**src/rtl/wb_arb_if.sv**
```systemverilog
// Producer->writeback result bus: three result producers in, one registered writeback bus out.
// Latency: none (signal bundle only).
// Backpressure: per-producer stall flows back toward the producers; the writeback bus never stalls.
interface wb_arb_if #(
    parameter int XLEN    = 32,
    parameter int ROBID_W = 7,
    parameter int RD_W    = 6
);
    // ALU result port
    logic               alu_valid;
    logic               alu_error;
    logic [4:0]         alu_ecause;
    logic [ROBID_W-1:0] alu_robid;
    logic [RD_W-1:0]    alu_rd;
    logic [XLEN-1:0]    alu_result;

    // MCALU result port
    logic               mcalu_valid;
    logic               mcalu_error;
    logic [4:0]         mcalu_ecause;
    logic [ROBID_W-1:0] mcalu_robid;
    logic [RD_W-1:0]    mcalu_rd;
    logic [XLEN-1:0]    mcalu_result;

    // LSQ result port
    logic               lsq_valid;
    logic               lsq_error;
    logic [4:0]         lsq_ecause;
    logic [ROBID_W-1:0] lsq_robid;
    logic [RD_W-1:0]    lsq_rd;
    logic [XLEN-1:0]    lsq_result;

    // back-pressure toward each producer
    logic               wb_alu_stall;
    logic               wb_mcalu_stall;
    logic               wb_lsq_stall;

    // pipeline flush from the ROB
    logic               rob_flush;

    // registered writeback bus toward the ROB / broadcast
    logic               wb_valid;
    logic               wb_error;
    logic [4:0]         wb_ecause;
    logic [ROBID_W-1:0] wb_robid;
    logic [RD_W-1:0]    wb_rd;
    logic [XLEN-1:0]    wb_result;

    // arbiter side
    modport slave (
        input  alu_valid, alu_error, alu_ecause, alu_robid, alu_rd, alu_result,
        input  mcalu_valid, mcalu_error, mcalu_ecause, mcalu_robid, mcalu_rd, mcalu_result,
        input  lsq_valid, lsq_error, lsq_ecause, lsq_robid, lsq_rd, lsq_result,
        input  rob_flush,
        output wb_alu_stall, wb_mcalu_stall, wb_lsq_stall,
        output wb_valid, wb_error, wb_ecause, wb_robid, wb_rd, wb_result
    );

    // producer / ROB side
    modport master (
        output alu_valid, alu_error, alu_ecause, alu_robid, alu_rd, alu_result,
        output mcalu_valid, mcalu_error, mcalu_ecause, mcalu_robid, mcalu_rd, mcalu_result,
        output lsq_valid, lsq_error, lsq_ecause, lsq_robid, lsq_rd, lsq_result,
        output rob_flush,
        input  wb_alu_stall, wb_mcalu_stall, wb_lsq_stall,
        input  wb_valid, wb_error, wb_ecause, wb_robid, wb_rd, wb_result
    );
endinterface

```
**src/rtl/wb_arb.sv**
```systemverilog
// Writeback arbiter: round-robin pick of one ALU/MCALU/LSQ result per cycle onto the writeback bus.
// Latency: 1 cycle from accepted producer result to wb_valid.
// Backpressure: losers (and everyone during rst/rob_flush) see stall = valid; the ROB side never stalls.
module wb_arb #(
    parameter int XLEN    = 32,
    parameter int ROBID_W = 7,
    parameter int RD_W    = 6
) (
    input  logic      clk,
    input  logic      rst,
    wb_arb_if.slave   bus
);

    localparam int NSRC = 3;

    // Source indices double as the fixed tie order ALU > MCALU > LSQ when ptr = 0.
    localparam logic [1:0] SRC_ALU   = 2'd0;
    localparam logic [1:0] SRC_MCALU = 2'd1;
    localparam logic [1:0] SRC_LSQ   = 2'd2;

    typedef struct packed {
        logic               error;
        logic [4:0]         ecause;
        logic [ROBID_W-1:0] robid;
        logic [RD_W-1:0]    rd;
        logic [XLEN-1:0]    result;
    } res_t;

    logic [NSRC-1:0] req;
    res_t            src [NSRC];
    logic            blk;
    logic [1:0]      ptr;
    logic [1:0]      idx;
    logic [1:0]      win_idx;
    logic            any_gnt;
    logic [NSRC-1:0] gnt;
    res_t            sel;
    res_t            wb_q;
    logic            wb_valid_q;

    // (base + off) mod 3 for values in 0..2; also folds a stray 3 back to 0.
    function automatic logic [1:0] rr_idx(input logic [1:0] base, input logic [1:0] off);
        logic [2:0] s;
        s = {1'b0, base} + {1'b0, off};
        if (s >= 3'd3) begin
            s = s - 3'd3;
        end
        return s[1:0];
    endfunction

    assign req[SRC_ALU]   = bus.alu_valid;
    assign req[SRC_MCALU] = bus.mcalu_valid;
    assign req[SRC_LSQ]   = bus.lsq_valid;

    assign src[SRC_ALU]   = '{error: bus.alu_error, ecause: bus.alu_ecause, robid: bus.alu_robid,
                              rd: bus.alu_rd, result: bus.alu_result};
    assign src[SRC_MCALU] = '{error: bus.mcalu_error, ecause: bus.mcalu_ecause, robid: bus.mcalu_robid,
                              rd: bus.mcalu_rd, result: bus.mcalu_result};
    assign src[SRC_LSQ]   = '{error: bus.lsq_error, ecause: bus.lsq_ecause, robid: bus.lsq_robid,
                              rd: bus.lsq_rd, result: bus.lsq_result};

    // Nothing may transfer while reset or a flush is in progress.
    assign blk = rst | bus.rob_flush;

    // Round-robin grant: scan ptr, ptr+1, ptr+2 and take the first requester.
    always_comb begin
        gnt     = '0;
        any_gnt = 1'b0;
        win_idx = 2'd0;
        idx     = 2'd0;
        if (!blk) begin
            for (int k = 0; k < NSRC; k++) begin
                idx = rr_idx(ptr, 2'(k));
                if (!any_gnt && req[idx]) begin
                    any_gnt      = 1'b1;
                    win_idx      = idx;
                    gnt[idx]     = 1'b1;
                end
            end
        end
    end

    assign sel = src[win_idx];

    // A producer holds its result whenever it asks and is not the winner.
    assign bus.wb_alu_stall   = req[SRC_ALU]   & ~gnt[SRC_ALU];
    assign bus.wb_mcalu_stall = req[SRC_MCALU] & ~gnt[SRC_MCALU];
    assign bus.wb_lsq_stall   = req[SRC_LSQ]   & ~gnt[SRC_LSQ];

    // Priority pointer moves just past the winner; it holds on idle and flush cycles.
    always_ff @(posedge clk or posedge rst) begin
        if (rst) begin
            ptr <= SRC_ALU;
        end else if (any_gnt) begin
            ptr <= rr_idx(win_idx, 2'd1);
        end
    end

    // Writeback valid pulses once per accepted result; a flush cycle has no grant, so it drops.
    always_ff @(posedge clk or posedge rst) begin
        if (rst) begin
            wb_valid_q <= 1'b0;
        end else begin
            wb_valid_q <= any_gnt;
        end
    end

    // Writeback payload captures the winner's fields; left stale when nothing is granted.
    always_ff @(posedge clk or posedge rst) begin
        if (rst) begin
            wb_q <= '0;
        end else if (any_gnt) begin
            wb_q <= sel;
        end
    end

    assign bus.wb_valid  = wb_valid_q;
    assign bus.wb_error  = wb_q.error;
    assign bus.wb_ecause = wb_q.ecause;
    assign bus.wb_robid  = wb_q.robid;
    assign bus.wb_rd     = wb_q.rd;
    assign bus.wb_result = wb_q.result;

endmodule

```
**src/flat_wrapper.sv**
```systemverilog
// flat-port wrapper written by rule: the top's interface ports become plain ports
module wb_arb_flat 
#(
    parameter int XLEN    = 32,
    parameter int ROBID_W = 7,
    parameter int RD_W    = 6
)
  (clk, rst, bus_alu_valid, bus_alu_error, bus_alu_ecause, bus_alu_robid, bus_alu_rd, bus_alu_result, bus_mcalu_valid, bus_mcalu_error, bus_mcalu_ecause, bus_mcalu_robid, bus_mcalu_rd, bus_mcalu_result, bus_lsq_valid, bus_lsq_error, bus_lsq_ecause, bus_lsq_robid, bus_lsq_rd, bus_lsq_result, bus_rob_flush, bus_wb_alu_stall, bus_wb_mcalu_stall, bus_wb_lsq_stall, bus_wb_valid, bus_wb_error, bus_wb_ecause, bus_wb_robid, bus_wb_rd, bus_wb_result);
  wb_arb_if #(.XLEN(XLEN), .ROBID_W(ROBID_W), .RD_W(RD_W)) bus_i ();
  input  logic clk;
  input  logic rst;
  input wire logic [$bits(bus_i.alu_valid)-1:0] bus_alu_valid;
  input wire logic [$bits(bus_i.alu_error)-1:0] bus_alu_error;
  input wire logic [$bits(bus_i.alu_ecause)-1:0] bus_alu_ecause;
  input wire logic [$bits(bus_i.alu_robid)-1:0] bus_alu_robid;
  input wire logic [$bits(bus_i.alu_rd)-1:0] bus_alu_rd;
  input wire logic [$bits(bus_i.alu_result)-1:0] bus_alu_result;
  input wire logic [$bits(bus_i.mcalu_valid)-1:0] bus_mcalu_valid;
  input wire logic [$bits(bus_i.mcalu_error)-1:0] bus_mcalu_error;
  input wire logic [$bits(bus_i.mcalu_ecause)-1:0] bus_mcalu_ecause;
  input wire logic [$bits(bus_i.mcalu_robid)-1:0] bus_mcalu_robid;
  input wire logic [$bits(bus_i.mcalu_rd)-1:0] bus_mcalu_rd;
  input wire logic [$bits(bus_i.mcalu_result)-1:0] bus_mcalu_result;
  input wire logic [$bits(bus_i.lsq_valid)-1:0] bus_lsq_valid;
  input wire logic [$bits(bus_i.lsq_error)-1:0] bus_lsq_error;
  input wire logic [$bits(bus_i.lsq_ecause)-1:0] bus_lsq_ecause;
  input wire logic [$bits(bus_i.lsq_robid)-1:0] bus_lsq_robid;
  input wire logic [$bits(bus_i.lsq_rd)-1:0] bus_lsq_rd;
  input wire logic [$bits(bus_i.lsq_result)-1:0] bus_lsq_result;
  input wire logic [$bits(bus_i.rob_flush)-1:0] bus_rob_flush;
  output wire logic [$bits(bus_i.wb_alu_stall)-1:0] bus_wb_alu_stall;
  output wire logic [$bits(bus_i.wb_mcalu_stall)-1:0] bus_wb_mcalu_stall;
  output wire logic [$bits(bus_i.wb_lsq_stall)-1:0] bus_wb_lsq_stall;
  output wire logic [$bits(bus_i.wb_valid)-1:0] bus_wb_valid;
  output wire logic [$bits(bus_i.wb_error)-1:0] bus_wb_error;
  output wire logic [$bits(bus_i.wb_ecause)-1:0] bus_wb_ecause;
  output wire logic [$bits(bus_i.wb_robid)-1:0] bus_wb_robid;
  output wire logic [$bits(bus_i.wb_rd)-1:0] bus_wb_rd;
  output wire logic [$bits(bus_i.wb_result)-1:0] bus_wb_result;
  assign bus_i.alu_valid = bus_alu_valid;
  assign bus_i.alu_error = bus_alu_error;
  assign bus_i.alu_ecause = bus_alu_ecause;
  assign bus_i.alu_robid = bus_alu_robid;
  assign bus_i.alu_rd = bus_alu_rd;
  assign bus_i.alu_result = bus_alu_result;
  assign bus_i.mcalu_valid = bus_mcalu_valid;
  assign bus_i.mcalu_error = bus_mcalu_error;
  assign bus_i.mcalu_ecause = bus_mcalu_ecause;
  assign bus_i.mcalu_robid = bus_mcalu_robid;
  assign bus_i.mcalu_rd = bus_mcalu_rd;
  assign bus_i.mcalu_result = bus_mcalu_result;
  assign bus_i.lsq_valid = bus_lsq_valid;
  assign bus_i.lsq_error = bus_lsq_error;
  assign bus_i.lsq_ecause = bus_lsq_ecause;
  assign bus_i.lsq_robid = bus_lsq_robid;
  assign bus_i.lsq_rd = bus_lsq_rd;
  assign bus_i.lsq_result = bus_lsq_result;
  assign bus_i.rob_flush = bus_rob_flush;
  assign bus_wb_alu_stall = bus_i.wb_alu_stall;
  assign bus_wb_mcalu_stall = bus_i.wb_mcalu_stall;
  assign bus_wb_lsq_stall = bus_i.wb_lsq_stall;
  assign bus_wb_valid = bus_i.wb_valid;
  assign bus_wb_error = bus_i.wb_error;
  assign bus_wb_ecause = bus_i.wb_ecause;
  assign bus_wb_robid = bus_i.wb_robid;
  assign bus_wb_rd = bus_i.wb_rd;
  assign bus_wb_result = bus_i.wb_result;
  wb_arb #(.XLEN(XLEN), .ROBID_W(ROBID_W), .RD_W(RD_W)) u_core (.clk(clk), .rst(rst), .bus(bus_i));
endmodule
```
**config.mk**
```make
export PLATFORM = ihp-sg13g2
export DESIGN_NAME = wb_arb_flat
export DESIGN_NICKNAME = d
export VERILOG_FILES = /design/src/rtl/wb_arb_if.sv /design/src/rtl/wb_arb.sv /design/src/flat_wrapper.sv
export SDC_FILE = /design/constraint.sdc
export NUM_CORES = 1
export LEC_CHECK = 0
export BUFFER_PORTS_ARGS = -buffer_cell sg13g2_buf_4
export CORE_MARGIN = 17
export CORE_UTILIZATION = 46
export DETAILED_ROUTE_END_ITERATION = 10
export HOLD_SLACK_MARGIN = 0.03
export PLACE_DENSITY = 0.83
export RECOVER_POWER = 100
export SYNTH_ARGS = -nofsm -noshare
export SYNTH_HDL_FRONTEND = slang
export SYNTH_SLANG_ARGS = --single-unit
```
**constraint.sdc**
```tcl
create_clock -name clk -period 1.5 [get_ports clk]
set_input_delay 0.075 -clock clk [delete_from_list [all_inputs] [get_ports clk]]
set_output_delay 0.075 -clock clk [all_outputs]
set_load 0.02 [all_outputs]
```
### Word level (Yosys, flattened, before mapping)

Cells that the tools add are included.

* register bits: 54
* latch bits: 0
* memory bits (writable): 0
* memory bits (read-only): 0
* output and inout bits: 55
* logic and storage cells: 80
* memories: 0

* $add $sub $neg: 7
* $mul: 0
* divide/modulo/power cells: 0
* $lt $le $gt $ge: 11
* eq/ne operators: 0
* shift-type cells: 0
* multiplexer cells: 38
* bitwise operators: 10
* reduce and logical (&&, ||, !) cells: 7

Operators by type and width (count)
* binary-select mux 51 bit (select 2 bit): 1
* 2-to-1 mux 51 bit: 2
* 2-to-1 mux 2 bit: 11
* 2-to-1 mux 3 bit: 6
* 2-to-1 mux 1 bit: 12
* >= comparator 3 x 2 -> 1 bit (second input constant): 3
* < comparator 2 x 3 -> 1 bit (second input constant): 3
* subtractor 2 bit (second input constant): 4
* adder 2 x 1 -> 3 bit (second input constant): 2
* binary-select mux 1 bit (select 2 bit): 3
* demux 1 bit (select 2 bit): 3
* >= comparator 2 x 1 -> 1 bit (second input constant): 3
* OR 3 bit: 2
* logical AND 1 bit: 5
* adder 2 x 2 -> 3 bit (second input constant): 1
* AND 1 bit: 3
* >= comparator 3 bit (second input constant): 1
* inverter 1 bit: 3
* inverter 2 -> 3 bit: 1
* >= comparator 2 bit (second input constant): 1
* logical NOT 1 bit: 2
* OR 1 bit: 1

### Longest topological paths before layout

Gate-level depths: netlist (run 1).

* word-level depth: 19
* mapped depth: 8

### Least setup slack after synthesis (run 1)

OpenSTA, ideal clock, no wires.

* kind: flip-flop to flip-flop
* start point: reg u_core.ptr[1]
* end point: reg u_core.wb_q, in the netlist u_core.bus.wb_result[15]
* setup time: 0.127 ns
* data arrival time: 0.837 ns
* setup slack: 0.536 ns
* cell stages (with the launch flop): 8
* cell sequence: dfrbpq_1 -> a21o_1 -> a221oi_1 -> buf_4 -> buf_8 -> nand2b_1 -> o21ai_1 -> a22oi_1

* word-level cells in the longest chain between the ends: 19

Ends and longest elaborated chain
* start: declaration: RTL line wb_arb.sv:32 `logic [1:0] ptr;`
* start signal: assignment: RTL line wb_arb.sv:95 `ptr <= rr_idx(win_idx, 2'd1);`
* parallel branches: the longest is 19 deep, another holds adder 2 x 1 -> 3 bit
* end signal: assignment: RTL line wb_arb.sv:113 `wb_q <= sel;`
* end: declaration: RTL line wb_arb.sv:38 `res_t wb_q;`

Several ways; the timed one is not identified. The select of a mux whose other input is x is not followed.
A chain may end at the register's enable or synchronous reset.

### Final worst setup path (run 1)

* start point: reg u_core.ptr[1]
* end point: reg u_core.wb_q, in the netlist u_core.bus.wb_result[3]

The elaborated chain is that of the path after synthesis.

==> summary.md, run 1 <==
| Metric | Value |
|---|---|
| Max cap viols | `0` |
| Ys Warns | `1` |
| Port Buffers | `approximately 210` |
| Fraction of layout cells with a size suffix above 1 | `about a quarter` |
| Clk_skew | `0.003575 ns` |
| Setup crit start kind | `flop` |
| Antenna Cells | `0` |
| DRT iter0 DRCs | `229` |
| Drt first pass iters | `4` |
| Final Total Pwr | `0.003820 W` |
| Clk pin slew, worst setup/hold paths | `0.05 ns` |
| Hold violation total from the final report | `0` |
| Nets@finish | `832` |
| Die ar. | `21420 um^2` |
| Detailed placer's ending HPWL | `15.16 mm` |
| Outcome | `finished clean` |
| Crit share post-route | `89.29%` |
| Peak supply drop | `7093 uV` |
| Routed WL | `17.60 mm` |
| Post-Synthesis Net Count | `between 500 and 600` |
| RD Place Congestion | `0.5655` |
| CP max FO | `8` |
| FF/Latch Area | `2645 um^2` |
| Routed Antenna Nets | `0` |
| Post-layout min period | `1.339 ns` |
| Area of the multi-input gates | `2351 um^2` |
| Worst-path cell chain | `nand3b_1 -> and3_1 -> nor3_2 -> buf_1 -> buf_1 -> o21ai_1 -> o21ai_1` |
| Cts hold-fix bufs | `0` |
| Worst min-delay path category | `input port to flop` |
| Area Overhead vs Synth | `48.98%` |
| Num CTS Buffers | `9` |
| Avg Inst Size Synth | `13.96 um^2` |
| Max frequency | `around 750 MHz` |
| CORE AREA | `12260 um^2` |
| Max-fanout violation count | `0` |
| Initial core utilization | `47.37%` |
| Die W | `approximately 150 um` |
| # DRC | `0` |
| Crit path DAT | `1.44 ns` |
| Wl on Metal2 | `between 9 and 10 mm` |
| Clk Latency, worst-skew pair | `between 0.2 and 0.25 ns` |
| Tightest Pin Transition | `0.2384 ns` |
| Root buf cell | `buf_4` |
| Avg WL per Cell | `26.16 um` |
| Synth Cell Area | `5808 um^2` |
| Max stage delay on crit path | `approximately 0.24 ns` |
| Clock Path Buffers | `2` |
| Die Span Y | `146.4 um` |
| Post-CTS resize count | `0` |
| Vias per std cell | `5.429` |
| Largest net degree at the start of global routing | `9` |
| #FFs+latches synth | `54` |
| Setup CP Type | `flop to flop` |
| Top Ports | `214` |
| Synth area leader | `dfrbpq_1` |
| Synth unique cells | `19` |
| Metal4 WL post-DR | `approximately 500 um` |
| Leak | `around 280 nW` |
| Tap Cells | `0` |
| Cell Rows | `29` |
| Initial antenna violation count | `0` |
| Crit end category | `flop` |
| GRT overflow | `0` |
| TritonCTS Sinks | `54` |
| Filler cells | `657` |
| H-tree levels | `3` |
| Seq/Total Area, Yosys | `45.55%` |
| Top cell type's share of synthesized area | `between 40% and 50%` |
| Final core utilization | `70.58%` |
| CTS tree | `done` |
| Via count | `3654` |
| Post CTS Setup Buffer Count | `0` |
| TNS Setup | `0 ns` |
| Slowest CP cell | `dfrbpq_1` |
| Metal3 WL | `between 7 and 8 mm` |
| GRT Overall Usage | `11.15%` |
| Final count of negative-setup-slack endpoints | `0` |
| First-pass GRT wire length | `26.69 mm` |
| Slew headroom | `90.49%` |
| Syn Inst Count | `416` |
| Vias in the first global route | `3776` |
| Crit path required time | `1.60 ns` |
| Slew Viols, Final | `0` |
| RSZ-0062 raised after global routing | `no` |
| Hold WS | `0.04917 ns` |
| Pwr dens | `roughly 440 nW/um^2` |
| Top cells by area, synth | `dfrbpq_1 (46%), o21ai_1 (17%), a21oi_1 (6.7%)` |
-- synthesized netlist by cell type (all sizes together) --
library cell,n
nor2,52
nor3,1
inv,58
dfrbpq,54
nand2,51
a21oi,53
buf,30
o21ai,106
a21o,2
or2,1
and3,1
nand2b,2
nor2b,1
a22oi,2
a221oi,1
nand3b,1
-- stage by stage --
step / setup WS (ns) / instance area, um^2 / cells
after floorplan: 0.2714 / 5808 / 416
after global placement: 0.3082 / 8889 / 658
after detailed placement: 0.2240 / 8889 / 658
after CTS: 0.1736 / 9030 / 669
after global routing: 0.03532 / 8653 / 673
final: 0.1606 / 8653 / 673
-- critical path: cells and delay by family, from the launching register on --
family                 cells  cell delay, ns
AO/OA/AOI/OAI              2            0.18
buffers and inverters      2            0.44
flip-flops                 1            0.24
AND/OR/NAND/NOR            3            0.36
-- path summary, 6_finish.rpt --
kind                                          startpoint                       end  slack [ns]  depth (start not counted)
worst min-delay path                  bus_lsq_result[30]  u_core.bus.wb_result[30]        0.05                          3
worst max-delay path                       u_core.ptr[1]   u_core.bus.wb_result[3]        0.16                          7
worst min register to register  u_core.bus.wb_result[31]  u_core.bus.wb_result[31]        0.29                          2
max in group asynchronous                            rst    u_core.bus.wb_robid[0]        0.83                          4
min in group asynchronous                            rst             u_core.ptr[0]        0.18                          2
worst max register to register             u_core.ptr[1]   u_core.bus.wb_result[3]        0.16                          7
-- cell usage in the layout (no fill, tap or decap) --
cell	instances
buf_1	110
buf_4	168
a21o_1	2
a21oi_2	4
or2_1	1
buf_2	3
a22oi_1	2
nor2_1	52
nand2b_1	2
o21ai_1	106
dfrbpq_1	54
nand3b_1	1
dlygate4sd3_1	4
nor3_2	1
nor2b_1	1
and3_1	1
a221oi_1	1
inv_1	60
a21oi_1	49
nand2_1	51
-- state kept, by name (all words and copies together), names as in the netlist --
register,cells
u_core.bus.wb_ecause,5
u_core.bus.wb_error,1
u_core.bus.wb_rd,6
u_core.bus.wb_result,32
u_core.bus.wb_robid,7
u_core.bus.wb_valid,1
u_core.ptr,2
-- cells by family (layout without fill, tap and decap cells) --
group	Yosys count	after routing	synth area share (%)
flip-flops	54	54	45.55
AO/OA/AOI/OAI	164	164	26.83
buffers and inverters	88	345	13.40
AND/OR/NAND/NOR	110	110	14.21
-- cell type report --
type                            count  area share [%]
Inverter                           58           3.649
Clock buffer                        9           1.510
Clock inverter                      2          0.1258
Multi-Input combinational cell    274           27.18
Sequential cell                    54           30.57
Timing Repair Buffer              276           36.97
-- per-layer routing --
layer / vias to the layer above / global-route usage, % / part of all wire (%)
Metal5: - / 0 / 0.11
Metal4: 4 / 0.1507 / 2.9
Metal3: 88 / 16.74 / 44
Metal2: 1652 / 29.25 / 53
Metal1: 1910 / - / -
-- power by group --
group	internal (W)	switching, W	total, W
logic	0.000409	0.000536	0.000945
clock network	0.000226	0.000312	0.000538
registers	0.00226	0.0000807	0.00234
total	0.00289	0.000929	0.00382
(Power assumes the default switching activity.)
==> run 2: changes to the inputs <==
--- a/config.mk
+++ b/config.mk
@@ -6,8 +6,8 @@
 export NUM_CORES = 1
 export LEC_CHECK = 0
 export BUFFER_PORTS_ARGS = -buffer_cell sg13g2_buf_4
-export CORE_MARGIN = 17
 export CORE_UTILIZATION = 46
+export CTS_CLUSTER_SIZE = 4
 export DETAILED_ROUTE_END_ITERATION = 10
 export HOLD_SLACK_MARGIN = 0.03
 export PLACE_DENSITY = 0.83
==> constraint.sdc (replaced) <==
create_clock -name clk -period 1.5 [get_ports clk]
set_input_delay 0.3 -clock clk [delete_from_list [all_inputs] [get_ports clk]]
set_output_delay 0.3 -clock clk [all_outputs]
set_load 0.02 [all_outputs]
==> run 2 against run 1 <==
First-iteration DRC count shrank 3.5%. Final area increased by 0.46%. Combinational power increased by 2%. Fmax is 5.6% lower. Worst setup slack worse by 0.080 ns. Critical path type is now flop to output port.
==> summary.md, run 2 (synthesis results as in run 1) <==
| Metric | Value |
|---|---|
| Setup CP Type | `flop to output port` |
| Clk pin slew, worst setup/hold paths | `0.05 ns (about the same)` |
| Port Buffers | `213 (unchanged)` |
| First-pass GRT wire length | `26.43 mm (-0.97%)` |
| Clk Latency, worst-skew pair | `0.24 ns (about the same)` |
| Crit end category | `output port` |
| Setup crit start kind | `flop` |
| Avg WL per Cell | `26.45 um (+1.1%)` |
| Tap Cells | `0 (unchanged)` |
| H-tree levels | `3 (unchanged)` |
| Die Span Y | `147.4 um (+0.68%)` |
| Vias in the first global route | `3757 (-0.50%)` |
| Most frequent cells in the layout | `buf_4 (169), o21ai_1 (106), buf_1 (102), inv_1 (60), dfrbpq_1 (54)` |
| RD Place Congestion | `0.5941 (+5.1%)` |
| Hold violation total from the final report | `0 (unchanged)` |
| Slew headroom | `90.66% (+0.16 points)` |
| Max-fanout violation count | `0 (unchanged)` |
| Wl on Metal2 | `9.003 mm (-3.9%)` |
| Filler cells | `652 (-0.76%)` |
| Clk_skew | `0.005609 ns (+0.002034 ns)` |
| Initial antenna violation count | `0 (unchanged)` |
| Outcome | `finished clean` |
| Max cap viols | `0 (unchanged)` |
| Most common cell after layout, fill and taps aside | `buf_4` |
| Final Total Pwr | `0.003828 W (+0.23%)` |
| Cell Rows | `29 (unchanged)` |
| # DRC | `0 (unchanged)` |
| Crit path DAT | `1.12 ns (-0.32 ns)` |
| CP max FO | `6 (-2)` |
| TNS Setup | `0 ns (unchanged)` |
| Antenna Cells | `0 (unchanged)` |
| Area of the multi-input gates | `2362 um^2 (+0.46%)` |
| Metal4 WL post-DR | `805 um (+60%)` |
| Routed Antenna Nets | `0 (unchanged)` |
| Cts hold-fix bufs | `0 (unchanged)` |
| CORE AREA | `12260 um^2 (unchanged)` |
| Die W | `147.4 um (+0.68%)` |
| GRT Overall Usage | `10.93% (-0.22 points)` |
| Routed WL | `17.85 mm (+1.4%)` |
| Nets@finish | `834 (+0.24%)` |
| Max frequency | `704.7 MHz (-5.6%)` |
| Slew Viols, Final | `0 (unchanged)` |
| Num CTS Buffers | `9 (unchanged)` |
| Pwr dens | `440.4 nW/um^2 (-0.23%)` |
| Die ar. | `21720 um^2 (+1.4%)` |
| Leak | `282.6 nW (-0.79%)` |
| Top Ports | `214 (unchanged)` |
| Post-layout min period | `1.419 ns (+0.07971 ns)` |
| Final count of negative-setup-slack endpoints | `0 (unchanged)` |
| R2R Setup Slk | `0.13 ns (-0.03 ns)` |
| DRT iter0 DRCs | `221 (-3.5%)` |
| CTS tree | `done` |
| Crit path required time | `1.20 ns (-0.40 ns)` |
| Number of flip-flops in the largest register | `32 (unchanged)` |
| Initial core utilization | `47.37% (unchanged)` |
| Detailed placer's ending HPWL | `15.56 mm (+2.7%)` |
| Vias per std cell | `5.468 (+0.71%)` |
| Root buf cell | `buf_4` |
| Area Overhead vs Synth | `49.67%` |
| Peak supply drop | `7710 uV (+8.7%)` |
| FF/Latch Area | `2645 um^2 (unchanged)` |
| Largest net degree at the start of global routing | `9 (unchanged)` |
| Via count | `3691 (+1.0%)` |
| Metal3 WL | `8.042 mm (+4.3%)` |
| GRT overflow | `0 (unchanged)` |
| Drt first pass iters | `4 (unchanged)` |
| Crit share post-route | `94.61% (+5.3 points)` |
| Worst min-delay path category | `input port to flop` |
| TritonCTS Sinks | `54 (unchanged)` |
| Tightest Pin Transition | `0.2343 ns (-0.004117 ns)` |
| Clock Path Buffers | `2 (unchanged)` |
| Fraction of layout cells with a size suffix above 1 | `28.30% (+2.1 points)` |
## run 2: cell count changes in the layout (fill, tap and decap cells not counted), sizes merged
| cell | before | now |
|---|---|---|
| dlygate4sd3 | 4 | 0 |
| buf | 281 | 286 |
| dlygate4sd2 | 0 | 1 |
## run 2: what timing repair did
item / CTS / global route
hold endpoints to repair: 0 / 0
pin swaps: 1 / 1
endpoints found under the setup margin: 1 / 1
gates resized for setup: 0 / 1
setup buffers: 1 / 2
## run 2: final timing paths
| kind | start | to | cells past startpoint |
|---|---|---|---|
| setup / recovery | u_core.ptr[1] | bus_wb_mcalu_stall | 5 |
| hold / removal | bus_lsq_rd[3] | u_core.bus.wb_rd[3] | 3 |
| setup reg to reg | u_core.ptr[1] | u_core.bus.wb_ecause[4] | 8 |
| hold reg to reg | u_core.bus.wb_ecause[2] | u_core.bus.wb_ecause[2] | 2 |
| max in group asynchronous | rst | u_core.bus.wb_result[6] | 4 |
| min in group asynchronous | rst | u_core.bus.wb_result[13] | 2 |
## run 2: final cells by class
cell class	instances	area share, %
Sequential cell	54	30.43
Clock buffer	9	1.503
Clock inverter	2	0.1252
Multi-Input combinational cell	274	27.18
Inverter	58	3.632
Timing Repair Buffer	278	37.13
## run 2: metal layers
| layer | track usage [%] | vias to the layer above | share of wire (%) |
|---|---|---|---|
| Metal5 | 0 | - | 0 |
| Metal4 | 0.2768 | 0 | 4.5 |
| Metal3 | 17.12 | 135 | 45 |
| Metal2 | 27.58 | 1641 | 50 |
| Metal1 | - | 1915 | - |
## run 2: through the flow
step | instance area (um^2) | cells | util [%] | worst slack, ns | hold slack (ns)
after floorplan | 5808 | 416 | - | 0.04635 | 0.2973
after global placement | 9009 | 661 | 73.48 | 0.1359 | 0.2746
after detailed placement | 9009 | 661 | 73.48 | 0.1089 | 0.2781
after CTS | 9157 | 673 | 74.69 | 0.04144 | 0.2613
after global routing | 8693 | 675 | 70.90 | -0.01439 | 0.2540
final | 8693 | 675 | 70.90 | 0.08089 | 0.2725
## run 2: power breakdown
part	switching, W	internal, W	total [W]
clock	0.000305	0.000226	0.000530
combinational	0.000542	0.000420	0.000962
sequential	0.0000794	0.00226	0.00234
total	0.000926	0.00290	0.00383
## run 2: critical path, stage by stage, from the launching register on
cell and delay, ns:
dfrbpq_1 0.22, a21o_1 0.12, a221oi_1 0.22, buf_2 0.15
a21oi_1 0.07, buf_4 0.10
==> run 3: changes to the inputs <==
--- a/config.mk
+++ b/config.mk
@@ -6,6 +6,7 @@
 export NUM_CORES = 1
 export LEC_CHECK = 0
 export BUFFER_PORTS_ARGS = -buffer_cell sg13g2_buf_4
+export CORE_ASPECT_RATIO = 0.75
 export CORE_UTILIZATION = 46
 export CTS_CLUSTER_SIZE = 4
 export DETAILED_ROUTE_END_ITERATION = 10
==> run 3 against run 2 <==
Core utilization increased by 0.62 points. Sequential cell count unchanged. Die area increased by 0.37%. Combinational power about the same. Largest cell class unchanged. Global-route usage about the same. Final cell count increased by 1.5%. Sequential power about the same. Via count decreased by 1.6%. Fmax decreased by 0.31%. Wire length increased by 1.3%. Worst hold slack got worse by 0.0094 ns. Clock-buffer cell count unchanged.
==> summary.md, run 3 (synthesis results as in run 1) <==
| Metric | Value |
|---|---|
| # DRC | `0 (unchanged)` |
| Most common cell after layout, fill and taps aside | `buf_4` |
| Slew headroom | `91.39% (+0.74 points)` |
| Antenna Cells | `0 (unchanged)` |
| H-tree levels | `3 (unchanged)` |
| Initial antenna violation count | `0 (unchanged)` |
| DRT iter0 DRCs | `205 (-7.2%)` |
| Drt first pass iters | `4 (unchanged)` |
| Routed WL | `18.08 mm (+1.3%)` |
| CTS tree | `done` |
| Post CTS Setup Buffer Count | `0 (-1)` |
| Final instance area | `8727 um^2 (+0.40%)` |
| Max cap viols | `0 (unchanged)` |
| Outcome | `finished clean` |
| First-pass GRT wire length | `26.78 mm (+1.3%)` |
| Crit end category | `output port` |
| Vias in the first global route | `3834 (+2.0%)` |
| Final count of negative-setup-slack endpoints | `0 (unchanged)` |
| Root buf cell | `buf_4` |
| Clock Path Buffers | `2 (unchanged)` |
| CORE AREA | `12200 um^2 (-0.47%)` |
| Setup crit start kind | `flop` |
| RD Place Congestion | `0.5641 (-5.0%)` |
| Die ar. | `21800 um^2 (+0.37%)` |
| Max frequency | `702.5 MHz (-0.31%)` |
| Avg WL per Cell | `26.40 um (-0.19%)` |
| Nets@finish | `844 (+1.2%)` |
| Peak supply drop | `9506 uV (+23%)` |
| Leak | `286.7 nW (+1.4%)` |
| Detailed placer's ending HPWL | `15.73 mm (+1.1%)` |
| Top Ports | `214 (unchanged)` |
| Hold violation total from the final report | `0 (unchanged)` |
| Die W | `164.7 um (+12%)` |
| Num CTS Buffers | `9 (unchanged)` |
| Initial core utilization | `47.60% (+0.23 points)` |
| Area Overhead vs Synth | `50.27%` |
| Most frequent cells in the layout | `buf_4 (169), buf_1 (121), o21ai_1 (106), inv_1 (60), dfrbpq_1 (54)` |
| Crit path required time | `1.20 ns (about the same)` |
| Crit path DAT | `1.12 ns (about the same)` |
| Cell Rows | `25 (-14%)` |
| Clk_skew | `0.003712 ns (-0.001897 ns)` |
| Tap Cells | `0 (unchanged)` |
| Worst min-delay path category | `input port to flop` |
| Port Buffers | `213 (unchanged)` |
| Number of flip-flops in the largest register | `32 (unchanged)` |
| Max-fanout violation count | `0 (unchanged)` |
| Pwr dens | `439.5 nW/um^2 (-0.20%)` |
| Slew Viols, Final | `0 (unchanged)` |
| Non-Filler Instances | `685 (+1.5%)` |
| GRT overflow | `0 (unchanged)` |
| Largest net degree at the start of global routing | `9 (unchanged)` |
| Clk pin slew, worst setup/hold paths | `0.05 ns (about the same)` |
| Routed Antenna Nets | `0 (unchanged)` |
| Via count | `3632 (-1.6%)` |
| Vias per std cell | `5.302 (-3.0%)` |
| Cts hold-fix bufs | `0 (unchanged)` |
| Clk Latency, worst-skew pair | `0.24 ns (about the same)` |
| TritonCTS Sinks | `54 (unchanged)` |
| Post-layout min period | `1.424 ns (+0.004441 ns)` |
| Setup CP Type | `flop to output port` |
| Post-CTS resize count | `0 (unchanged)` |
| Tightest Pin Transition | `0.2158 ns (-0.01852 ns)` |
| GRT Overall Usage | `10.93% (about the same)` |
| Placed Area | `9007 um^2 (about the same)` |
| Fraction of layout cells with a size suffix above 1 | `26.28% (-2.0 points)` |
| CP max FO | `6 (unchanged)` |
| Crit share post-route | `94.90% (+0.30 points)` |
| Die Span Y | `132.3 um (-10%)` |
| Number of instances in the placed design | `670 (+1.4%)` |
[run 3: cell count changes in the layout (fill, tap and decap cells not counted)]
cell / delta
buf_2: -8
a21oi_2: -3
dlygate4sd2_1: -1
buf_1: +19
a21oi_1: +3
[run 3: layout make-up]
class | instances | area [um^2]
repair buffers | 288 | 3279
inverters | 58 | 315.7
flip-flops and latches | 54 | 2645
clock buffers | 9 | 130.6
multi-input cells | 274 | 2346
fillers | 606 | 3475
clock inverters | 2 | 10.89
[run 3: worst paths after layout]
check	start	slack, ns	cells past startpoint	end
max	u_core.ptr[1]	0.08	5	bus_wb_mcalu_stall
min	bus_lsq_result[6]	0.26	3	u_core.bus.wb_result[6]
max reg2reg	u_core.ptr[1]	0.15	8	u_core.bus.wb_result[10]
min reg2reg	u_core.bus.wb_result[12]	0.28	2	u_core.bus.wb_result[12]
max in group asynchronous	rst	0.65	4	u_core.bus.wb_result[28]
min in group asynchronous	rst	0.41	2	u_core.bus.wb_rd[2]
[run 3: metal layers]
layer	vias up	routed length [um]	share of wire, %	global-route usage [%]
Metal1	1932	-	-	-
Metal2	1644	9309	51	25.34
Metal3	56	8554	47	18.91
Metal4	0	217	1.2	0
Metal5	-	0	0	0
[run 3: critical path: stages (launching register included)]
cell      delay, ns
dfrbpq_1       0.23
a21o_1         0.13
a221oi_1       0.20
buf_4          0.15
a21oi_1        0.08
buf_4          0.10
[run 3: where the power goes]
part / internal, W / switching (W)
Combinational: 0.000418 / 0.000543
Clock: 0.000225 / 0.000307
Sequential: 0.00226 / 0.0000848
Total: 0.00290 / 0.000935
[run 3: per-stage QoR]
step / setup slack, ns / util [%] / TNS (ns) / hold WS (ns) / power (W)
floorplan: 0.04635 / - / 0 / 0.2973 / 0.002855
global route: -0.009618 / 71.52 / -0.009618 / 0.2391 / 0.003999
detailed placement: 0.07003 / 73.81 / 0 / 0.2791 / 0.003498
CTS: 0.07213 / 74.97 / 0 / 0.2494 / 0.004022
finish: 0.07645 / 71.52 / 0 / 0.2631 / 0.003836
global placement: 0.1285 / 73.75 / 0 / 0.2744 / 0.003464
